$ cat config.mk
export PLATFORM = asap7
export DESIGN_NAME = med_spike_detect
export DESIGN_NICKNAME = d
export VERILOG_FILES = /design/src/rtl/med_spike_detect.sv
export SDC_FILE = /design/constraint.sdc
export NUM_CORES = 1
export LEC_CHECK = 0
export BUFFER_PORTS_ARGS = -buffer_cell BUFx4_ASAP7_75t_R
export CAP_MARGIN = 40
export CORE_MARGIN = 1.5
export CORE_UTILIZATION = 60
export CORNER = BC
export CTS_CLUSTER_DIAMETER = 25
export DETAILED_ROUTE_END_ITERATION = 12
export PLACE_DENSITY = 0.88
export SLEW_MARGIN = 40
export SYNTH_ARGS = -nofsm -noshare
export SYNTH_HDL_FRONTEND = slang
export SYNTH_SLANG_ARGS = --single-unit
$ cat constraint.sdc
# times in ps, capacitances in fF
create_clock -name clock -period 880 [get_ports clock]
set_input_delay 44 -clock clock [delete_from_list [all_inputs] [get_ports clock]]
set_output_delay 44 -clock clock [all_outputs]
set_load 1 [all_outputs]
$ cat src/rtl/med_spike_detect.sv
// Realigns the median stream with its raw sample via an internal FIFO and replaces
// samples whose distance from the median exceeds a threshold.
module med_spike_detect #(
  parameter int unsigned WIDTH = 8,
  parameter int unsigned DEPTH = 16
) (
  input  logic             clock,
  input  logic             reset,
  input  logic [WIDTH-1:0] x,
  input  logic             dvi,
  input  logic [WIDTH-1:0] med,
  input  logic             dvo,
  input  logic [WIDTH-1:0] thresh,
  output logic [WIDTH-1:0] y,
  output logic             spike,
  output logic             dvout,
  output logic [15:0]      nspike,
  output logic             ovf,
  output logic             unf
);

  localparam int unsigned AW = $clog2(DEPTH);
  localparam logic [AW:0] FULL_CNT = (AW+1)'(DEPTH);

  logic [WIDTH-1:0] mem [DEPTH];
  logic [AW-1:0]    wr_ptr;
  logic [AW-1:0]    rd_ptr;
  logic [AW:0]      count;

  logic             full;
  logic             empty;
  logic             pop_ok;
  logic             push_ok;
  logic [WIDTH-1:0] xr;
  logic [WIDTH:0]   diff;
  logic [WIDTH-1:0] d;
  logic             spike_c;

  always_comb begin
    full    = (count == FULL_CNT);
    empty   = (count == '0);
    // No bypass: an empty FIFO rejects the pop even if a push lands this cycle.
    pop_ok  = dvo && !empty;
    push_ok = dvi && (!full || pop_ok);
  end

  always_comb begin
    xr      = mem[rd_ptr];
    diff    = {1'b0, xr} - {1'b0, med};
    // Sign bit of the widened difference selects negation; magnitude always fits WIDTH.
    d       = diff[WIDTH] ? (~diff[WIDTH-1:0] + WIDTH'(1)) : diff[WIDTH-1:0];
    spike_c = (d > thresh);
  end

  always_ff @(posedge clock) begin
    if (push_ok) begin
      mem[wr_ptr] <= x;
    end
  end

  always_ff @(posedge clock or negedge reset) begin
    if (!reset) begin
      wr_ptr <= '0;
      rd_ptr <= '0;
      count  <= '0;
    end else begin
      if (push_ok) begin
        wr_ptr <= wr_ptr + AW'(1);
      end
      if (pop_ok) begin
        rd_ptr <= rd_ptr + AW'(1);
      end
      case ({push_ok, pop_ok})
        2'b10:   count <= count + (AW+1)'(1);
        2'b01:   count <= count - (AW+1)'(1);
        default: count <= count;
      endcase
    end
  end

  always_ff @(posedge clock or negedge reset) begin
    if (!reset) begin
      y      <= '0;
      spike  <= 1'b0;
      dvout  <= 1'b0;
      nspike <= '0;
      ovf    <= 1'b0;
      unf    <= 1'b0;
    end else begin
      dvout <= pop_ok;
      if (pop_ok) begin
        y     <= spike_c ? med : xr;
        spike <= spike_c;
        if (spike_c && (nspike != 16'hFFFF)) begin
          nspike <= nspike + 16'd1;
        end
      end
      if (dvi && !push_ok) begin
        ovf <= 1'b1;
      end
      if (dvo && empty) begin
        unf <= 1'b1;
      end
    end
  end

endmodule
==> reports/qor.csv, run 1 <==
stage,metric,value,unit
detailed_routing,vias per cell,7.68,
setup_path,cells along the critical path,INVx2 -> AO211x2 -> OA211x2 -> OA31x2 -> AND2x2 -> INVx1 -> FAx1 -> OR2x2 -> AO21x1 -> AND4x1 -> NOR2x1 -> AO221x1 -> AND2x2 -> AO33x2 -> OR5x1 -> OR3x1 -> OR5x1 -> OA211x2 -> NAND3x1 -> XNOR2x2,
grt,remaining global-route overflow,0,
placement,Post-Place Worst Slack,180,ps
logic_synthesis,number of synthesized register bits,169,
floorplanning,Die ar.,339,um^2
setup_path,cells on worst reg2reg path,20,
finish,share of cells above drive strength 1,26.3,%
cts,CTS root buffer,BUFx4,
cts,Resize count post-CTS,0,
timing,setup ws final,166,ps
timing,Tmin final,714,ps
cts,cts hold-fix bufs,2,
logic_synthesis,Gate Count Post-Synth,1097,
cts,Clock Latency Late Sink,65,ps
setup_path,CP required,928,ps
grt,largest net degree at the start of global routing,42,
logic_synthesis,mean post-synth cell area,0.130,um^2
setup_path,Setup CP Type,flop to flop,
placement,Post-DP Area,148,um^2
min_path,Hold Crit Class,input pin to async pin,
timing,clock skew,5.94,ps
cts,clock tree buffer depth,2,
job,number of max-cap violations,0,
timing,Fmax achieved,1.40,GHz
cts,H-tree depth,4,
logic_synthesis,register area share after synthesis,37.1,%
logic_synthesis,Yosys warning count,1,
detailed_routing,wire per inst,2.17,um
placement,post-DP HPWL,1970,um
detailed_routing,drt total wl,2770,um
cts,CTS buffer count,17,
setup_path,critical path's slowest cell,DFFASRHQNx1,
floorplanning,height of the die,18.4,um
logic_synthesis,Mapped Area,142,um^2
setup_path,"Max FO, Critical Path",23,
floorplanning,Die X-Extent,18.4,um
floorplanning,# rows,56,
timing,Setup Viol. Count Final,0,
finish,Layout area overhead,8.99,%
logic_synthesis,top-area cell type share of the netlist area,26.2,%
logic_synthesis,Yosys cell types,47,
finish,Ant. Diodes,0,
detailed_routing,"antenna viol nets, final",0,
placement,Placer Congestion,0.572,
grt,global-route wire length before repair,4390,um
cts,"Setup Fix Bufs, Post-CTS",0,
detailed_routing,DR iter-0 viols,255,
timing,final-report hold violation count,0,
timing,RSZ-0062 raised after global routing,no,
run_status,status,completed,
cts,CTS tree,done,
setup_path,delay of the slowest critical-path stage,97,ps
detailed_routing,DR vias,9824,
logic_synthesis,Synth area leader,DFFHQNx1,
floorplanning,IO Count,56,
finish,# nets final,1185,
logic_synthesis,Async SR Flop Fraction,24.3,%
logic_synthesis,"Primary FF master, synth",DFFHQNx1,
detailed_routing,First-pass DRT Iterations,4,
timing,Setup Total Neg Slack,0,ps
floorplanning,Initial Util,61.2,%
timing,Tcrit/Tclk final,81.1,%
floorplanning,Core Area,233,um^2
finish,Final Cell Area,155,um^2
timing,"Slew Viols, Final",0,
placement,port buffer count,55,
grt,gr usage total,9.71,%
logic_synthesis,ranking of synthesized cells by area,"DFFHQNx1 26%, AO21x1 11%, DFFASRHQNx1 11%",
setup_path,Startpoint Class,flop,
setup_path,Worst EP arrival,761,ps
cts,Sink Count,169,
grt,vias in the first global route,8913,
setup_path,crit end category,flop,
timing,worst slew pin tran,156,ps
cts,CTS clock-pin slew for the worst setup and hold paths,15,ps
timing,slew margin rel.,51.4,%
detailed_routing,DRC viols,0,
-- state kept, by name, summed over array words and instances (netlist names) --
signal  cells
spike       1
wr_ptr      4
y           8
nspike     16
ovf         1
mem       128
count       5
rd_ptr      4
unf         1
dvout       1
-- worst paths after layout --
path	from	end	slack [ps]
setup / recovery	rd_ptr[2]	nspike[13]	166
max in group asynchronous	reset	rd_ptr[3]	848
hold reg to reg	ovf	ovf	39
setup reg to reg	rd_ptr[2]	nspike[13]	166
hold / removal	reset	nspike[1]	2
min in group clock	x[5]	mem[10][5]	10
-- kinds of logic after synthesis --
| group | count (synthesis) | share of synthesized area (%) |
|---|---|---|
| DFF | 169 | 37.1 |
| other | 1 | 0.0307 |
| AOI/OAI and AO/OA | 306 | 24.1 |
| xor gates and xnor gates | 34 | 3.87 |
| and+or+nand+nor | 422 | 27.2 |
| adders and majority gates | 9 | 0.983 |
| buffers and inverters | 156 | 6.74 |
-- cells in the final DEF (no fill, tap or decap), types with 6 or more instances in the layout --
master,Yosys,routed
BUFx10,0,16
OAI21x1,17,17
AND2x2,87,87
AO22x1,14,14
AOI21x1,6,6
TIEHIx1,1,41
DFFASRHQNx1,41,41
NOR2x1,150,150
AO21x1,178,178
INVx1,89,89
AND4x1,18,18
MAJx2,6,6
OR5x1,6,6
XNOR2x2,26,26
AND3x1,32,32
OA211x2,30,30
AOI211x1,11,11
AO31x2,8,8
OR3x1,29,29
AO211x2,14,14
OR4x1,15,15
BUFx4,0,56
OR2x2,10,10
DFFHQNx1,128,128
OA21x2,12,12
NAND2x1,62,62
-- metal layers --
metal  up-vias  track usage (%)  wire [um]
M1        3788                -          -
M2        5354             22.9       1030
M3         643             20.5       1400
M4          39             2.13        318
M5           0             1.52         34
M6           0                0          0
M7           -                0          0
-- stage by stage --
stage | std cells | utilization [%] | hold slack [ps]
floorplan | 1137 | - | 27.1
global placement | 1243 | 63.5 | 37.2
detailed placement | 1244 | 63.6 | 38.8
CTS | 1278 | 66.7 | 0.567
global route | 1279 | 66.7 | 3.07
finish | 1279 | 66.7 | 2.49
-- synth_stat cells (all sizes together) (3+ instances only) --
master and n:
OR4 15, MAJ 6, OR3 29, AND2 87, AOI21 6, AO33 4, XNOR2 30, XOR2 4
DFFASRHQN 41, AOI211 11, AO21 179, NAND2 64, BUF 64, OA21 12, NAND3 6, OAI21 17
OA33 3, AO22 14, AO211 14, INV 92, AND4 18, OA211 30, FA 3, OR5 6
AND3 32, NOR2 150, AO31 8, DFFHQN 128, OR2 10, NOR3 3
-- final cells by class --
cell class / instances / area [um^2]
repair buffers: 62 / 6.42
clock buffers: 21 / 4.80
flip-flops and latches: 169 / 52.9
multi-input cells: 771 / 79.9
tie cells: 41 / 1.79
inverters: 92 / 4.07
clock inverters: 11 / 2.10
well taps: 112 / 3.27
fillers: 1089 / 77.5
-- critical path: cells and delay by family (launching register included) --
family | cells | cell delay [ps]
simple gates | 9 | 246
flops | 1 | 97
fa+ha+maj | 1 | 33
buf+inv | 2 | 74
compound gates | 7 | 212
xor+xnor | 1 | 25
Power of run 1 is not shown: default switching activity piles up to over one toggle a cycle in this logic, so the estimate is an artifact.
==> inputs of run 2 (changes only) <==
--- a/config.mk
+++ b/config.mk
@@ -8,11 +8,11 @@
 export BUFFER_PORTS_ARGS = -buffer_cell BUFx4_ASAP7_75t_R
 export CAP_MARGIN = 40
 export CORE_MARGIN = 1.5
-export CORE_UTILIZATION = 60
+export CORE_UTILIZATION = 56
 export CORNER = BC
 export CTS_CLUSTER_DIAMETER = 25
 export DETAILED_ROUTE_END_ITERATION = 12
-export PLACE_DENSITY = 0.88
+export PLACE_DENSITY = 0.87
 export SLEW_MARGIN = 40
 export SYNTH_ARGS = -nofsm -noshare
 export SYNTH_HDL_FRONTEND = slang
==> constraint.sdc (replaced) <==
# times in ps, capacitances in fF
create_clock -name clock -period 610 [get_ports clock]
set_input_delay 30.5 -clock clock [delete_from_list [all_inputs] [get_ports clock]]
set_output_delay 30.5 -clock clock [all_outputs]
set_load 1 [all_outputs]
==> run 2 against run 1 <==
- the run now ends with negative hold slack unresolved
- die area grew 6.0%
- sequential share of layout area shrank 0.33 points
- design area grew 0.98%
- cell count grew 2.2%
- utilization shrank 3.9 points
- worst hold slack lost 3.4 ps
- critical path depth grew 1
- first-iteration DRC count is the same
- flip-flop and latch count is the same
- count of clock-buffer cells in the layout grew 1
- routed wire length grew 0.61%
- largest cell class unchanged
- highest routed layer unchanged
==> reports/qor.csv, run 2 (same netlist as run 1, synthesis figures left out) <==
stage,metric,value,unit,change
setup_path,Worst EP arrival,642,ps,-120 ps
run_status,status,"finished, violations left",,
grt,gr usage total,9.28,%,-0.43 points
detailed_routing,wire per inst,2.14,um,-1.5%
cts,CTS clock-pin slew for the worst setup and hold paths,14,ps,about the same
run_status,failing checks,negative hold slack,,
setup_path,Startpoint Class,flop,,
timing,RSZ-0062 raised after global routing,no,,
timing,Min Hold Slack,-0.875,ps,-3.36 ps
grt,global-route wire length before repair,4480,um,+2.1%
timing,final-report hold violation count,2,,+2
detailed_routing,vias per cell,7.57,,-1.5%
detailed_routing,"antenna viol nets, final",0,,unchanged
job,number of max-cap violations,0,,unchanged
finish,max reg flops,128,,unchanged
timing,Fmax achieved,1.69,GHz,+20%
timing,"Slew Viols, Final",0,,unchanged
finish,# nets final,1209,,+2.0%
cts,Clock Latency Late Sink,71,ps,+6 ps
finish,"most common cell after layout, fill and taps aside",AO21x1,,
floorplanning,height of the die,18.9,um,+2.9%
floorplanning,IO Count,56,,unchanged
finish,Layout area overhead,10.1,%,
timing,Tmin final,592,ps,-121 ps
floorplanning,Die X-Extent,18.9,um,+2.9%
grt,largest net degree at the start of global routing,42,,unchanged
placement,Placer Congestion,0.582,,+1.7%
floorplanning,Initial Util,57.1,%,-4.1 points
placement,port buffer count,55,,unchanged
finish,Ant. Diodes,0,,unchanged
detailed_routing,DR vias,9890,,+0.67%
finish,Final Util,62.8,%,-3.9 points
timing,clock skew,12.4,ps,+6.48 ps
cts,CTS tree,done,,
detailed_routing,WL M2,1030,um,+0.29%
setup_path,crit end category,flop,,
placement,Post-Place Worst Slack,16.0,ps,-164 ps
timing,slew margin rel.,58.2,%,+6.8 points
finish,share of cells above drive strength 1,27.8,%,+1.5 points
setup_path,"Max FO, Critical Path",17,,-26%
detailed_routing,M4 WL,321,um,+0.94%
setup_path,CP required,659,ps,-269 ps
grt,remaining global-route overflow,0,,unchanged
finish,largest register by flop count,mem,,
timing,worst slew pin tran,134,ps,-21.9 ps
cts,Resize count post-CTS,0,,unchanged
detailed_routing,DR iter-0 viols,255,,unchanged
cts,CTS root buffer,BUFx4,,
floorplanning,Core Area,249,um^2,+7.2%
grt,vias in the first global route,9033,,+1.3%
detailed_routing,drt total wl,2790,um,+0.61%
floorplanning,Die ar.,359,um^2,+6.0%
detailed_routing,DR WL M3,1390,um,-0.43%
detailed_routing,DRC viols,0,,unchanged
detailed_routing,First-pass DRT Iterations,4,,unchanged
cts,CTS buffer count,17,,unchanged
cts,clock tree buffer depth,2,,unchanged
timing,Setup Viol. Count Final,0,,unchanged
timing,Tcrit/Tclk final,97.1,%,+16 points
timing,Setup Total Neg Slack,0,ps,unchanged
cts,H-tree depth,4,,unchanged
cts,Sink Count,169,,unchanged
finish,largest registers,"mem x128, nspike x16, y x8",,
placement,post-DP HPWL,2010,um,+1.7%
setup_path,Setup CP Type,flop to flop,,
floorplanning,# rows,58,,+3.6%
finish,"commonest cells after routing, fill and taps aside","178 x AO21x1, 150 x NOR2x1, 128 x DFFHQNx1, 89 x INVx1, 87 x AND2x2",,
timing,setup ws final,17.5,ps,-149 ps
min_path,Hold Crit Class,input pin to flop,,
-- run 2: cell count changes in the layout (fill, tap and decap cells not counted) --
cell and change:
BUFx24 -1, BUFx16f -1, CKINVDCx8 +1, INVx8 -1, BUFx2 +13, INVx4 +1
BUFx6f +3, INVx5 -1, CKINVDCx10 -1, BUFx3 +11
-- run 2: per-stage QoR --
step	instances	hold slack, ps	cell area (um^2)
2_1_floorplan	1137	13.6	144
3_3_place_gp	1260	37.3	149
3_5_place_dp	1260	37.7	149
4_1_cts	1306	2.36	157
5_1_grt	1307	0.244	157
6_report	1307	-0.875	157
-- run 2: per-layer routing --
layer / global-route usage, % / part of all wire (%) / vias up
M7: 0.0625 / 0 / -
M6: 0.0170 / 0 / 0
M5: 1.55 / 1.8 / 0
M4: 2.83 / 12 / 54
M3: 19.2 / 50 / 640
M2: 21.4 / 37 / 5360
M1: - / - / 3836
-- run 2: area by class of cell --
class                   instances  area [um^2]
flip-flops and latches        169         52.9
clock buffers                  22         4.51
repair buffers                 86         8.30
multi-input cells             771         79.9
well taps                     116         3.38
tie cells                      41         1.79
clock inverters                10         1.91
fillers                      1205         92.8
inverters                      92         4.07
-- run 2: worst paths after layout --
path / endpoint / slack (ps) / depth (start not counted) / from
setup / recovery: nspike[11] / 18 / 21 / rd_ptr[0]
hold / removal: ovf / -0.9 / 4 / dvo
setup reg to reg: nspike[11] / 18 / 21 / rd_ptr[0]
hold reg to reg: ovf / 39 / 1 / ovf
max in group asynchronous: y[2] / 561 / 3 / reset
min in group asynchronous: nspike[3] / 10 / 3 / reset
-- run 2: timing repair --
item / in CTS / in global routing
endpoints found under the setup margin: 0 / 7
hold buffers: 14 / 0
setup buffers: 0 / 1
endpoints found under the hold margin: 158 / 0
-- run 2: critical path: stages (launching register included) --
cell and delay [ps]:
DFFASRHQNx1 58, INVx2 30, OA211x2 43, OR3x1 24, NAND3x1 17, AND2x2 18, INVx1 11, FAx1 21
BUFx3 20, OR4x1 13, AND4x1 27, NOR2x1 19, AO221x1 31, NAND2x1 32, OA21x2 30, XNOR2x2 33
XNOR2x2 22, AND5x1 34, OA211x2 35, BUFx3 20, NAND2x2 7, XNOR2x2 20
Power of run 2 is left out for the same reason.
